File: config.mk
export PLATFORM = ihp-sg13g2
export DESIGN_NAME = uart_receiver
export DESIGN_NICKNAME = d
export VERILOG_FILES = /design/src/rtl/uart_receiver.sv
export SDC_FILE = /design/constraint.sdc
export NUM_CORES = 1
export LEC_CHECK = 0
export BUFFER_PORTS_ARGS = -buffer_cell sg13g2_buf_2
export CAP_MARGIN = 20
export CORE_UTILIZATION = 51
export DETAILED_ROUTE_END_ITERATION = 16
export PLACE_DENSITY = 0.85
export SYNTH_ARGS = -nofsm -noshare
export SYNTH_HDL_FRONTEND = slang
export SYNTH_SLANG_ARGS = --single-unit
File: constraint.sdc
create_clock -name clk -period 0.9 [get_ports clk]
set_input_delay 0.09 -clock clk [delete_from_list [all_inputs] [get_ports clk]]
set_output_delay 0.09 -clock clk [all_outputs]
set_load 0.02 [all_outputs]
File: src/rtl/uart_receiver.sv
// ---------------------------------------------------------------------------
// uart_receiver
//   Serial-to-parallel UART receive stage. Recovers frames made of one start
//   bit, DATA_WIDTH data bits sent LSB first and one stop bit, using the
//   shared 16x oversampled baudTick. Each completed frame is presented on
//   dataOut together with a one-cycle rxDone strobe and a framing-error flag.
//
// Ports
//   clk       in   system clock
//   rstN      in   asynchronous active-low reset
//   baudTick  in   one-clk enable at 16x the bit rate
//   rx        in   serial line, idle high, asynchronous to clk
//   dataOut   out  last received word (held until the next completion)
//   rxDone    out  one-clk pulse when a frame completes
//   frameErr  out  stop bit of the last completed frame was sampled low
//   rxBusy    out  high while a frame is in progress
// ---------------------------------------------------------------------------
module uart_receiver #(
  parameter int DATA_WIDTH = 8
) (
  input  logic                  clk,
  input  logic                  rstN,
  input  logic                  baudTick,
  input  logic                  rx,
  output logic [DATA_WIDTH-1:0] dataOut,
  output logic                  rxDone,
  output logic                  frameErr,
  output logic                  rxBusy
);

  localparam int CNT_W = (DATA_WIDTH > 1) ? $clog2(DATA_WIDTH) : 1;
  localparam logic [CNT_W-1:0] LAST_BIT = CNT_W'(DATA_WIDTH - 1);

  typedef enum logic [1:0] {
    IDLE  = 2'd0,
    START = 2'd1,
    DATA  = 2'd2,
    STOP  = 2'd3
  } state_t;

  state_t                state;
  state_t                nextState;
  logic                  rxMeta;
  logic                  rxSync;
  logic [3:0]            tick;
  logic [CNT_W-1:0]      bitCnt;
  logic [DATA_WIDTH-1:0] shiftReg;
  logic                  midStart;
  logic                  midBit;

  // Start bit is judged halfway in (8 ticks); data/stop bits are sampled a
  // full bit period (16 ticks) after the previous sample point.
  assign midStart = baudTick && (tick == 4'd7);
  assign midBit   = baudTick && (tick == 4'd15);

  // Two-flop synchronizer; resets to the idle line level so a reset never
  // looks like a start edge.
  always_ff @(posedge clk or negedge rstN) begin
    if (!rstN) begin
      rxMeta <= 1'b1;
      rxSync <= 1'b1;
    end else begin
      rxMeta <= rx;
      rxSync <= rxMeta;
    end
  end

  // State register
  always_ff @(posedge clk or negedge rstN) begin
    if (!rstN) begin
      state <= IDLE;
    end else begin
      state <= nextState;
    end
  end

  // Next-state logic
  always_comb begin
    nextState = state;
    case (state)
      IDLE:    if (!rxSync) nextState = START;
      // A start bit that is high again by its midpoint was only a glitch.
      START:   if (midStart) nextState = rxSync ? IDLE : DATA;
      DATA:    if (midBit && (bitCnt == LAST_BIT)) nextState = STOP;
      // Leave at mid stop bit so the next start edge is caught promptly,
      // even with no idle gap between frames.
      STOP:    if (midBit) nextState = IDLE;
      default: nextState = IDLE;
    endcase
  end

  // Output logic
  always_comb begin
    rxBusy = (state != IDLE);
  end

  // Bit timing, shift register and output registers
  always_ff @(posedge clk or negedge rstN) begin
    if (!rstN) begin
      tick     <= '0;
      bitCnt   <= '0;
      shiftReg <= '0;
      dataOut  <= '0;
      frameErr <= 1'b0;
      rxDone   <= 1'b0;
    end else begin
      rxDone <= 1'b0;
      case (state)
        IDLE: begin
          tick <= '0;
        end
        START: begin
          if (midStart) begin
            tick   <= '0;
            bitCnt <= '0;
          end else if (baudTick) begin
            tick <= tick + 4'd1;
          end
        end
        DATA: begin
          if (midBit) begin
            // LSB arrives first, so shifting right from the MSB leaves the
            // word in natural order after DATA_WIDTH samples.
            shiftReg <= {rxSync, shiftReg[DATA_WIDTH-1:1]};
            tick     <= '0;
            if (bitCnt != LAST_BIT) bitCnt <= bitCnt + 1'b1;
          end else if (baudTick) begin
            tick <= tick + 4'd1;
          end
        end
        STOP: begin
          if (midBit) begin
            // The word is delivered even on a bad stop bit; the consumer
            // decides what to do with it.
            dataOut  <= shiftReg;
            frameErr <= ~rxSync;
            rxDone   <= 1'b1;
            tick     <= '0;
          end else if (baudTick) begin
            tick <= tick + 4'd1;
          end
        end
        default: begin
          tick <= '0;
        end
      endcase
    end
  end

endmodule

==> out/qor.json, run 1 <==
{
  "outcome": "complete, but fails checks",
  "violations_in_the_final_reports": "negative setup slack",
  "wl_per_cell_um": 21.77,
  "timing.final.crit_share": 1.095,
  "report.final.hold_viol_count": 0,
  "rsz_0062_raised_after_global_routing": "true",
  "synth.top_cells.by_area": "sg13g2_dfrbpq_1, sg13g2_mux2_1, sg13g2_a21oi_1, sg13g2_nor2_1, sg13g2_buf_8",
  "remaining_drc_errors": 0,
  "max-clock-path-buffers": 2,
  "row_count": 17,
  "place_hpwl_um": 2327,
  "finish.net_count": 149,
  "yosys_register_bits": 29,
  "first_global_vias": 871,
  "cts_inserted_buffers": 9,
  "globalRouteTotalUtil": 0.04986,
  "number_of_top_level_design_ports": 15,
  "die-area_um2": 10370,
  "die_h_um": 101.8,
  "port_buffers": 14,
  "wl_um": 3266,
  "postRouteAntennaNets": 0,
  "setup_viol_count_final": 13,
  "worstHoldPathType": "input port to async pin",
  "critical_path.endpoint_type": "flop",
  "tritoncts_clock_tree": "done",
  "netlist.area_leader.share": 0.6239,
  "globalRoute.totalOverflow": 0,
  "tritoncts_num_sinks": 29,
  "htree_levels": 3,
  "yosys.area.top_type": "sg13g2_dfrbpq_1",
  "setup_ws_ps": -85.52,
  "via_per_inst": 5.707,
  "cp_data_arrival_time_ps": 1090,
  "hold-worst-slack_ps": 93.23,
  "floorplan.tapcells": 0,
  "numPlacedInstances": 128,
  "clock-root-buffer": "sg13g2_buf_2",
  "required_ps": 1010,
  "max_freq_mhz": 1015,
  "netlist-cell-type-count": 24,
  "min_period_ps": 985.5,
  "initial_utilization": 0.5350,
  "grt_first_pass_wirelength_um": 5493,
  "sequential_cell_area_fraction_in_the_yosys_report": 0.6239,
  "critPathMaxFanout": 5,
  "placeableCoreArea_um2": 4257,
  "power_mw": 3.348,
  "number_of_antenna_violations_at_the_first_check_in_global_routing": 0,
  "globalplace.congestion": 0.4736,
  "drc_violation_total_after_the_first_tritonroute_iteration": 69,
  "place_ws_ps": -41.91,
  "synth-warning-count": 1,
  "multi_input_comb_area_um2": 774.7,
  "layout-drive-gt1-share": 0.3067,
  "finalMaxSlewViolations": 0,
  "power_density_nw_per_um2": 1211,
  "max_cap_viol_count": 0,
  "vdd_drop_max_v": 0.007886,
  "route.vias.total": 856,
  "maximum_number_of_pins_on_one_net_before_global_route_repair": 9,
  "die-width_um": 101.8,
  "layout-area-overhead-vs-synth_pct": 21.35,
  "layout.filler_cells": 203,
  "synth_instances": 101,
  "leakage_nw": 110.9,
  "timing.max_slew.rel_slack": 0.9310,
  "stdcell_count": 150,
  "synth.cell_area_um2": 2277,
  "syn-num-nets": 105,
  "totalNegativeSetupSlack_ps": -274.9,
  "antenna_cells": 0,
  "timing_worst_setup_path_type": "flop to flop",
  "postSynthAreaPerCell_um2": 22.55,
  "skew_ps": 9.830,
  "final_cell_mix": "sg13g2_buf_2, sg13g2_dfrbpq_1, sg13g2_mux2_1, sg13g2_buf_1, sg13g2_inv_1",
  "drt_pass_1_iters": 4,
  "clk_transition_reported_paths_ps": 50,
  "most_frequent_standard_cell_in_the_layout_excluding_fill_and_tap_cells": "sg13g2_buf_2",
  "tightest_slew_ps": 173.1,
  "setup.worst_path.start_class": "flop",
  "seq_area_um2": 1428,
  "pins_over_their_fanout_limit": 0,
  "clk_latency_ps": 230
}
==> registers in the layout, summed over array words and instances, names as in the netlist, 2 cells and up <==
name	cells
state	2
dataOut	8
tick	4
bitCnt	3
shiftReg	8
==> final timing paths <==
path                                from        end  slack (ps)  cells after the start
worst max-delay path             tick[2]   state[0]         -90                      6
max in group asynchronous           rstN     rxMeta         560                      2
min in group clk                baudTick    tick[0]         150                      4
worst min-delay path                rstN  bitCnt[2]          90                      1
worst max register to register   tick[2]   state[0]         -90                      6
worst min register to register    rxMeta     rxSync         200                      0
==> kinds of logic (layout without fill, tap and decap cells) <==
kind of cell           count (synthesis)  after routing  share of synthesized area
AND/OR/NAND/NOR                       23             23                    0.09483
buffers and inverters                 12             61                    0.04781
AO/OA/AOI/OAI                         15             15                    0.06609
multiplexers                          17             17                     0.1355
flip-flops                            29             29                     0.6239
XOR/XNOR                               5              5                    0.03187
==> power breakdown <==
part	internal (mW)	total [mW]	switching, mW
Clock	0.254	0.545	0.290
Sequential	2.01	2.11	0.0977
Combinational	0.341	0.690	0.349
==> what timing repair did <==
action / in CTS / in global routing
setup buffers: 0 / 5
hold buffers: 1 / 0
endpoints found under the setup margin: 15 / 22
cloned: 0 / 0
gates resized for setup: 9 / 10
pin swaps: 2 / 8
hold endpoints to repair: 1 / 0
==> per-layer routing <==
metal   GRT usage  wire length [um]  share of wire
Metal4          0                11         0.0034
Metal3    0.07434              1420           0.43
Metal5          0                 0              0
Metal2     0.1334              1834           0.56
==> synth_stat cells <==
cell type        count
sg13g2_nand4_1       2
sg13g2_nand2_1       1
sg13g2_nor3_1        1
sg13g2_xnor2_1       2
sg13g2_and2_1        1
sg13g2_mux2_1       17
sg13g2_nor2b_1       1
sg13g2_nand3_1       4
sg13g2_dfrbpq_1     29
sg13g2_inv_1         7
sg13g2_buf_8         2
sg13g2_a21o_1        1
sg13g2_a21oi_1       6
sg13g2_or2_1         1
sg13g2_nor3_2        1
sg13g2_a221oi_1      1
sg13g2_and4_1        2
sg13g2_a22oi_1       3
sg13g2_o21ai_1       4
sg13g2_xor2_1        3
sg13g2_nor2_1        7
sg13g2_nand2b_1      2
sg13g2_buf_2         1
sg13g2_buf_1         2
==> final cells by class <==
class                           count  area share
Multi-Input combinational cell     60      0.2804
Clock inverter                      3    0.005909
Clock buffer                       13     0.04005
Timing Repair Buffer               38      0.1431
Inverter                            7     0.01379
Sequential cell                    29      0.5167
==> metrics by stage <==
stage | cell area (um^2) | util
floorplan | 2283 | -
global placement | 2484 | 0.5835
detailed placement | 2484 | 0.5835
CTS | 2671 | 0.6275
global route | 2763 | 0.6492
finish | 2763 | 0.6492
==> critical path: stages (launching register included) <==
cell and delay [ps]:
sg13g2_dfrbpq_2 200, sg13g2_nand4_1 180, sg13g2_buf_2 150, sg13g2_buf_2 90, sg13g2_nor2_2 60, sg13g2_nand3_1 80
sg13g2_a22oi_1 110
Note: power is estimated with default switching activity, not from simulation.
==> run 2: changes to the inputs <==
--- a/config.mk
+++ b/config.mk
@@ -5,11 +5,13 @@
 export SDC_FILE = /design/constraint.sdc
 export NUM_CORES = 1
 export LEC_CHECK = 0
+export ABC_AREA = 1
 export BUFFER_PORTS_ARGS = -buffer_cell sg13g2_buf_2
 export CAP_MARGIN = 20
-export CORE_UTILIZATION = 51
+export CORE_AREA = 18 18 81 84
 export DETAILED_ROUTE_END_ITERATION = 16
-export PLACE_DENSITY = 0.85
+export DIE_AREA = 0 0 99 102
+export PLACE_DENSITY = 0.91
 export SYNTH_ARGS = -nofsm -noshare
 export SYNTH_HDL_FRONTEND = slang
 export SYNTH_SLANG_ARGS = --single-unit
==> constraint.sdc (replaced) <==
create_clock -name clk -period 1.2 [get_ports clk]
set_input_delay 0.12 -clock clk [delete_from_list [all_inputs] [get_ports clk]]
set_output_delay 0.12 -clock clk [all_outputs]
set_load 0.02 [all_outputs]
==> run 2 against run 1 <==
  * The flow now finishes without violations
  * Clock skew fell by 4.1 ps
  * Critical path depth rose by 1
  * Wire length fell by 1.3%
  * Sequential share of layout area rose by 4.1 points
  * Area after synthesis rose by 0.24%
  * Synthesized cell count rose by 33%
  * Flip-flop and latch count did not move
  * Critical endpoint is now shiftReg[4]
  * Largest cell class unchanged
  * Largest power group unchanged
==> out/qor.json, run 2 <==
{
  "outcome": "completed",
  "min_period_ps": 1090,
  "finish.net_count": 170,
  "worstHoldPathType": "input port to flop",
  "synth.cell_area_um2": 2283,
  "synth_compound_area_frac": 0.1041,
  "postSynthAreaPerCell_um2": 17.03,
  "setup_viol_count_final": 0,
  "critPathMaxFanout": 8,
  "synth_top_cells_by_count": "sg13g2_dfrbpq_1, sg13g2_nand2_1, sg13g2_inv_1",
  "number_of_antenna_violations_at_the_first_check_in_global_routing": 0,
  "syn-num-nets": 138,
  "yosys.cell_count.top_type": "sg13g2_dfrbpq_1",
  "row_count": 17,
  "most_frequent_standard_cell_in_the_layout_excluding_fill_and_tap_cells": "sg13g2_dfrbpq_1",
  "drc_violation_total_after_the_first_tritonroute_iteration": 68,
  "tritoncts_num_sinks": 29,
  "via_per_inst": 5.689,
  "tightest_slew_ps": 226.4,
  "postRouteAntennaNets": 0,
  "floorplan.tapcells": 0,
  "final_cell_mix": "sg13g2_dfrbpq_1, sg13g2_inv_1, sg13g2_nand2_1, sg13g2_buf_2, sg13g2_o21ai_1",
  "numPlacedInstances": 153,
  "worst_path_top_cell_family_by_delay": "simple AND/OR/NAND/NOR gates",
  "number_of_top_level_design_ports": 15,
  "post_synth_mux_area_share": 0,
  "clk_transition_reported_paths_ps": 50,
  "port_buffers": 14,
  "initial_utilization": 0.5692,
  "layout.filler_cells": 196,
  "yosys_register_bits": 29,
  "placeableCoreArea_um2": 4010,
  "layout-area-overhead-vs-synth_pct": 11.53,
  "skew_ps": 5.707,
  "max_freq_mhz": 917.0,
  "critical_path_buf_inv_count": 1,
  "finalMaxSlewViolations": 0,
  "timing.max_slew.rel_slack": 0.9097,
  "clk_latency_ps": 220,
  "post_synth_and_or_nand_nor_area_fraction": 0.1940,
  "final_cell_area_um2": 2546,
  "sequential_cell_area_fraction_in_the_yosys_report": 0.6224,
  "die-width_um": 99,
  "pins_over_their_fanout_limit": 0,
  "synth-warning-count": 1,
  "fin_util": 0.6348,
  "synth-main-ff-cell": "sg13g2_dfrbpq_1",
  "timing.final.crit_share": 0.9087,
  "netlist-cell-type-count": 16,
  "globalplace.congestion": 0.4553,
  "cts_inserted_buffers": 9,
  "setup.worst_path.start_class": "flop",
  "synth.top_cells.by_area": "sg13g2_dfrbpq_1, sg13g2_nand2_1, sg13g2_o21ai_1, sg13g2_inv_1, sg13g2_nor2_1",
  "cp_data_arrival_time_ps": 1190,
  "wl_per_cell_um": 19.31,
  "remaining_drc_errors": 0,
  "first_global_vias": 900,
  "grt_first_pass_wirelength_um": 5400,
  "cp_cell_sequence": "nand2_2, nor2b_2, nand3_1, nor2_2, buf_2, nand2_1, o21ai_1",
  "leakage_nw": 104.9,
  "tritoncts_clock_tree": "done",
  "maximum_number_of_pins_on_one_net_before_global_route_repair": 9,
  "drt_pass_1_iters": 4,
  "die_h_um": 102,
  "synth_instances": 134,
  "yosys.area.top_type": "sg13g2_dfrbpq_1",
  "postPlaceCellArea_um2": 2415,
  "power_density_nw_per_um2": 1124,
  "layout-drive-gt1-share": 0.2036,
  "stdcell_count": 167,
  "htree_levels": 3,
  "synth_comb_area_leader": "simple AND/OR/NAND/NOR gates",
  "critical_path.endpoint_type": "flop",
  "route.vias.total": 950,
  "max_cap_viol_count": 0,
  "globalRouteTotalUtil": 0.04892,
  "clock-root-buffer": "sg13g2_buf_2",
  "max-clock-path-buffers": 2,
  "netlist.area_leader.share": 0.6224,
  "vdd_drop_max_v": 0.005354,
  "power_mw": 2.862,
  "timing_worst_setup_path_type": "flop to flop",
  "required_ps": 1300,
  "largest_registers": "dataOut (8), shiftReg (8), tick (4)",
  "globalRoute.totalOverflow": 0,
  "wl_um": 3224,
  "die-area_um2": 10100,
  "report.final.hold_viol_count": 0,
  "place_hpwl_um": 2420,
  "antenna_cells": 0,
  "worst_path_max_delay_cell": "sg13g2_dfrbpq_1",
  "critical_path.max_stage_delay_ps": 200,
  "xor_xnor_portion_of_the_synthesized_cell_area": 0
}
## run 2: changes by cell type in the layout (fill, tap and decap cells not counted), sizes merged, moves of 3 or more
cell | previous run | this run
buf | 50 | 32
o21ai | 4 | 18
nand2 | 1 | 29
inv | 10 | 25
nand3 | 4 | 7
mux2 | 17 | 0
nor2 | 7 | 11
xor2 | 3 | 0
## run 2: through the flow
stage / setup TNS, ps / setup WS (ps) / hold WS [ps]
2_1_floorplan: 0 / 272.8 / 170.8
3_3_place_gp: 0 / 136.4 / 186.7
3_5_place_dp: 0 / 78.63 / 189.5
4_1_cts: 0 / 59.77 / 1.224
5_1_grt: -19.90 / -10.17 / 85.13
6_report: 0 / 109.5 / 95.53
## run 2: power by group
part | internal, mW | switching (mW)
Sequential | 1.78 | 0.138
Clock | 0.154 | 0.211
Combinational | 0.226 | 0.349
Total | 2.16 | 0.698
## run 2: cell type report
class                           instances  area (um^2)  area share
Clock inverter                          3        16.33    0.006415
Timing Repair Buffer                   24        226.8     0.08909
Sequential cell                        29         1421      0.5581
Clock buffer                            9        81.65     0.03207
Inverter                               22        119.8     0.04704
Multi-Input combinational cell         80        680.4      0.2673
## run 2: cell families after synthesis
group | after synthesis
and+or+nand+nor | 54
buffers and inverters | 25
DFF | 29
AOI/OAI and AO/OA | 26
## run 2: worst paths after layout
kind	start	end	slack, ps	cells past startpoint
worst min register to register	rxMeta	rxSync	200	0
worst max-delay path	tick[0]	shiftReg[4]	110	7
min in group asynchronous	rstN	shiftReg[4]	120	1
worst max register to register	tick[0]	shiftReg[4]	110	7
worst min-delay path	baudTick	tick[0]	100	3
max in group asynchronous	rstN	shiftReg[1]	780	2
## run 2: worst reg2reg max path: cells and delay by family, from the launching register on
kind / cells / stage delay, ps
AOI/OAI and AO/OA: 1 / 40
buffers and inverters: 1 / 170
DFF: 1 / 200
and+or+nand+nor: 5 / 560
## run 2: timing repair
item,CTS,global route
setup buffers,0,1
hold buffers,0,1
setup endpoints to repair,0,9
endpoints found under the hold margin,0,1
resized for setup,0,1
## run 2: routing by layer
metal,track usage,wire length (um)
Metal5,0,12
Metal4,0,93
Metal2,0.1462,2016
Metal3,0.05871,1102
==> run 3: changes to the inputs <==
==> config.mk (replaced) <==
export PLATFORM = ihp-sg13g2
export DESIGN_NAME = uart_receiver
export DESIGN_NICKNAME = d
export VERILOG_FILES = /design/src/rtl/uart_receiver.sv
export SDC_FILE = /design/constraint.sdc
export NUM_CORES = 1
export LEC_CHECK = 0
export ABC_AREA = 1
export CORE_AREA = 20 20 83 86
export DETAILED_ROUTE_END_ITERATION = 16
export DIE_AREA = 0 0 103 106
export DONT_BUFFER_PORTS = 1
export PLACE_DENSITY = 0.86
export SYNTH_ARGS = -nofsm -noshare
export SYNTH_HDL_FRONTEND = slang
export SYNTH_SLANG_ARGS = --single-unit
==> run 3 against run 2 <==
  * Cell area down 2.9%
  * Register-to-register slack worse by 20 ps
  * Fmax down 1.6%
  * Sequential share of layout area up 1.7 points
  * Clock-buffer cell count unchanged
  * Non-clock buffer count down 7
  * Total power down 1.5%
==> out/qor.json, run 3 (same netlist as run 2, synthesis figures left out) <==
{
  "first_global_vias": 938,
  "pins_over_their_fanout_limit": 0,
  "timing.max_slew.rel_slack": 0.9108,
  "wl_um": 3422,
  "number_of_top_level_design_ports": 15,
  "port_buffers": 0,
  "power_mw": 2.820,
  "grt_util_metal3": 0.07275,
  "globalRoute.totalOverflow": 0,
  "cts_inserted_buffers": 9,
  "die-width_um": 103,
  "routed-wl-metal4_um": 102,
  "postRouteAntennaNets": 0,
  "finish.net_count": 163,
  "floorplan.tapcells": 0,
  "antenna_cells": 0,
  "number_of_antenna_violations_at_the_first_check_in_global_routing": 0,
  "globalRouteTotalUtil": 0.04788,
  "route.vias.total": 972,
  "final_cell_mix": "sg13g2_dfrbpq_1, sg13g2_inv_1, sg13g2_nand2_1, sg13g2_o21ai_1, sg13g2_buf_1",
  "setup.worst_path.start_class": "flop",
  "clk_latency_ps": 240,
  "cp_data_arrival_time_ps": 1210,
  "vdd_drop_max_v": 0.01057,
  "critPathMaxFanout": 7,
  "place_hpwl_um": 2251,
  "timing_worst_setup_path_type": "flop to flop",
  "skew_ps": 8.441,
  "tritoncts_num_sinks": 29,
  "tritoncts_clock_tree": "done",
  "worstHoldPathType": "input port to flop",
  "wl_per_cell_um": 21.39,
  "grt_first_pass_wirelength_um": 5500,
  "via_per_inst": 6.075,
  "die-area_um2": 10920,
  "placeableCoreArea_um2": 3774,
  "largest_registers": "dataOut (8), shiftReg (8), tick (4)",
  "drt_pass_1_iters": 4,
  "clock-root-buffer": "sg13g2_buf_2",
  "htree_levels": 3,
  "globalRoute.busiestLayer": "Metal2",
  "leakage_nw": 94.37,
  "final_cell_area_um2": 2471,
  "grt.metal2_usage": 0.1269,
  "maximum_number_of_pins_on_one_net_before_global_route_repair": 30,
  "globalplace.congestion": 0.4833,
  "min_period_ps": 1108,
  "setup_viol_count_final": 0,
  "max_cap_viol_count": 0,
  "power_density_nw_per_um2": 1141,
  "remaining_drc_errors": 0,
  "layout-drive-gt1-share": 0.1188,
  "metal2_routed_length_um": 1760,
  "postPlaceCellArea_um2": 2272,
  "wl_metal3_um": 1559,
  "hold-worst-slack_ps": 15.36,
  "outcome": "completed",
  "metal4_usage": 0,
  "critical_path.endpoint_type": "flop",
  "timing.final.crit_share": 0.9233,
  "most_frequent_standard_cell_in_the_layout_excluding_fill_and_tap_cells": "sg13g2_dfrbpq_1",
  "tightest_slew_ps": 223.8,
  "max_freq_mhz": 902.6,
  "layout-area-overhead-vs-synth_pct": 8.267,
  "clk_transition_reported_paths_ps": 50,
  "max-clock-path-buffers": 2,
  "row_count": 16,
  "required_ps": 1300,
  "initial_utilization": 0.6048,
  "drc_violation_total_after_the_first_tritonroute_iteration": 57,
  "finalMaxSlewViolations": 0,
  "report.final.hold_viol_count": 0,
  "die_h_um": 106
}
-- run 3: changes by cell type in the layout (fill, tap and decap cells not counted), sizes merged --
cell,delta
buf,-8
dlygate4sd3,+1
-- run 3: final timing paths --
path	from	end	slack, ps	depth (start not counted)
max in group asynchronous	rstN	dataOut[0]	430	3
min	baudTick	tick[0]	20	2
min in group asynchronous	rstN	tick[3]	660	3
min reg2reg	rxMeta	rxSync	200	0
max reg2reg	tick[0]	dataOut[6]	90	8
max	tick[0]	dataOut[6]	90	8
-- run 3: metrics by stage --
step | std cells | setup slack [ps] | util | setup TNS [ps]
after global placement | 138 | 113.4 | 0.6019 | 0
after CTS | 152 | 75.87 | 0.6365 | 0
after detailed placement | 138 | 92.37 | 0.6019 | 0
final | 160 | 92.08 | 0.6548 | 0
after global routing | 160 | -19.68 | 0.6548 | -21.92
after floorplan | 134 | 272.8 | - | 0
-- run 3: worst max-delay path: stages, from the launching register on --
cell and delay (ps):
sg13g2_dfrbpq_1 190, sg13g2_nand2_2 60, sg13g2_nor2b_2 110, sg13g2_nand2_2 70
sg13g2_nor2_2 100, sg13g2_nand3_1 110, sg13g2_buf_4 120, sg13g2_buf_1 120
sg13g2_o21ai_1 100
-- run 3: layout make-up --
class / instances / area, um^2
clock buffer: 9 / 81.65
clock inverter: 3 / 16.33
fill: 184 / 1303
inverter: 22 / 119.8
multi-input combinational: 80 / 680.4
sequential: 29 / 1421
timing repair buffer: 17 / 152.4
-- run 3: power by group --
part	internal (mW)	switching, mW	total [mW]
registers	1.78	0.212	2.00
logic	0.179	0.269	0.448
clock network	0.154	0.221	0.375
-- run 3: routing by layer --
metal / up-vias / part of all wire
Metal1: 497 / -
Metal2: 455 / 0.51
Metal3: 20 / 0.46
Metal4: 0 / 0.030
Metal5: - / 0
-- run 3: repair_timing --
action,in CTS,in global routing
resized for setup,0,2
setup endpoints to repair,0,12
setup buffers,0,3
hold buffers,2,0
endpoints found under the hold margin,30,0
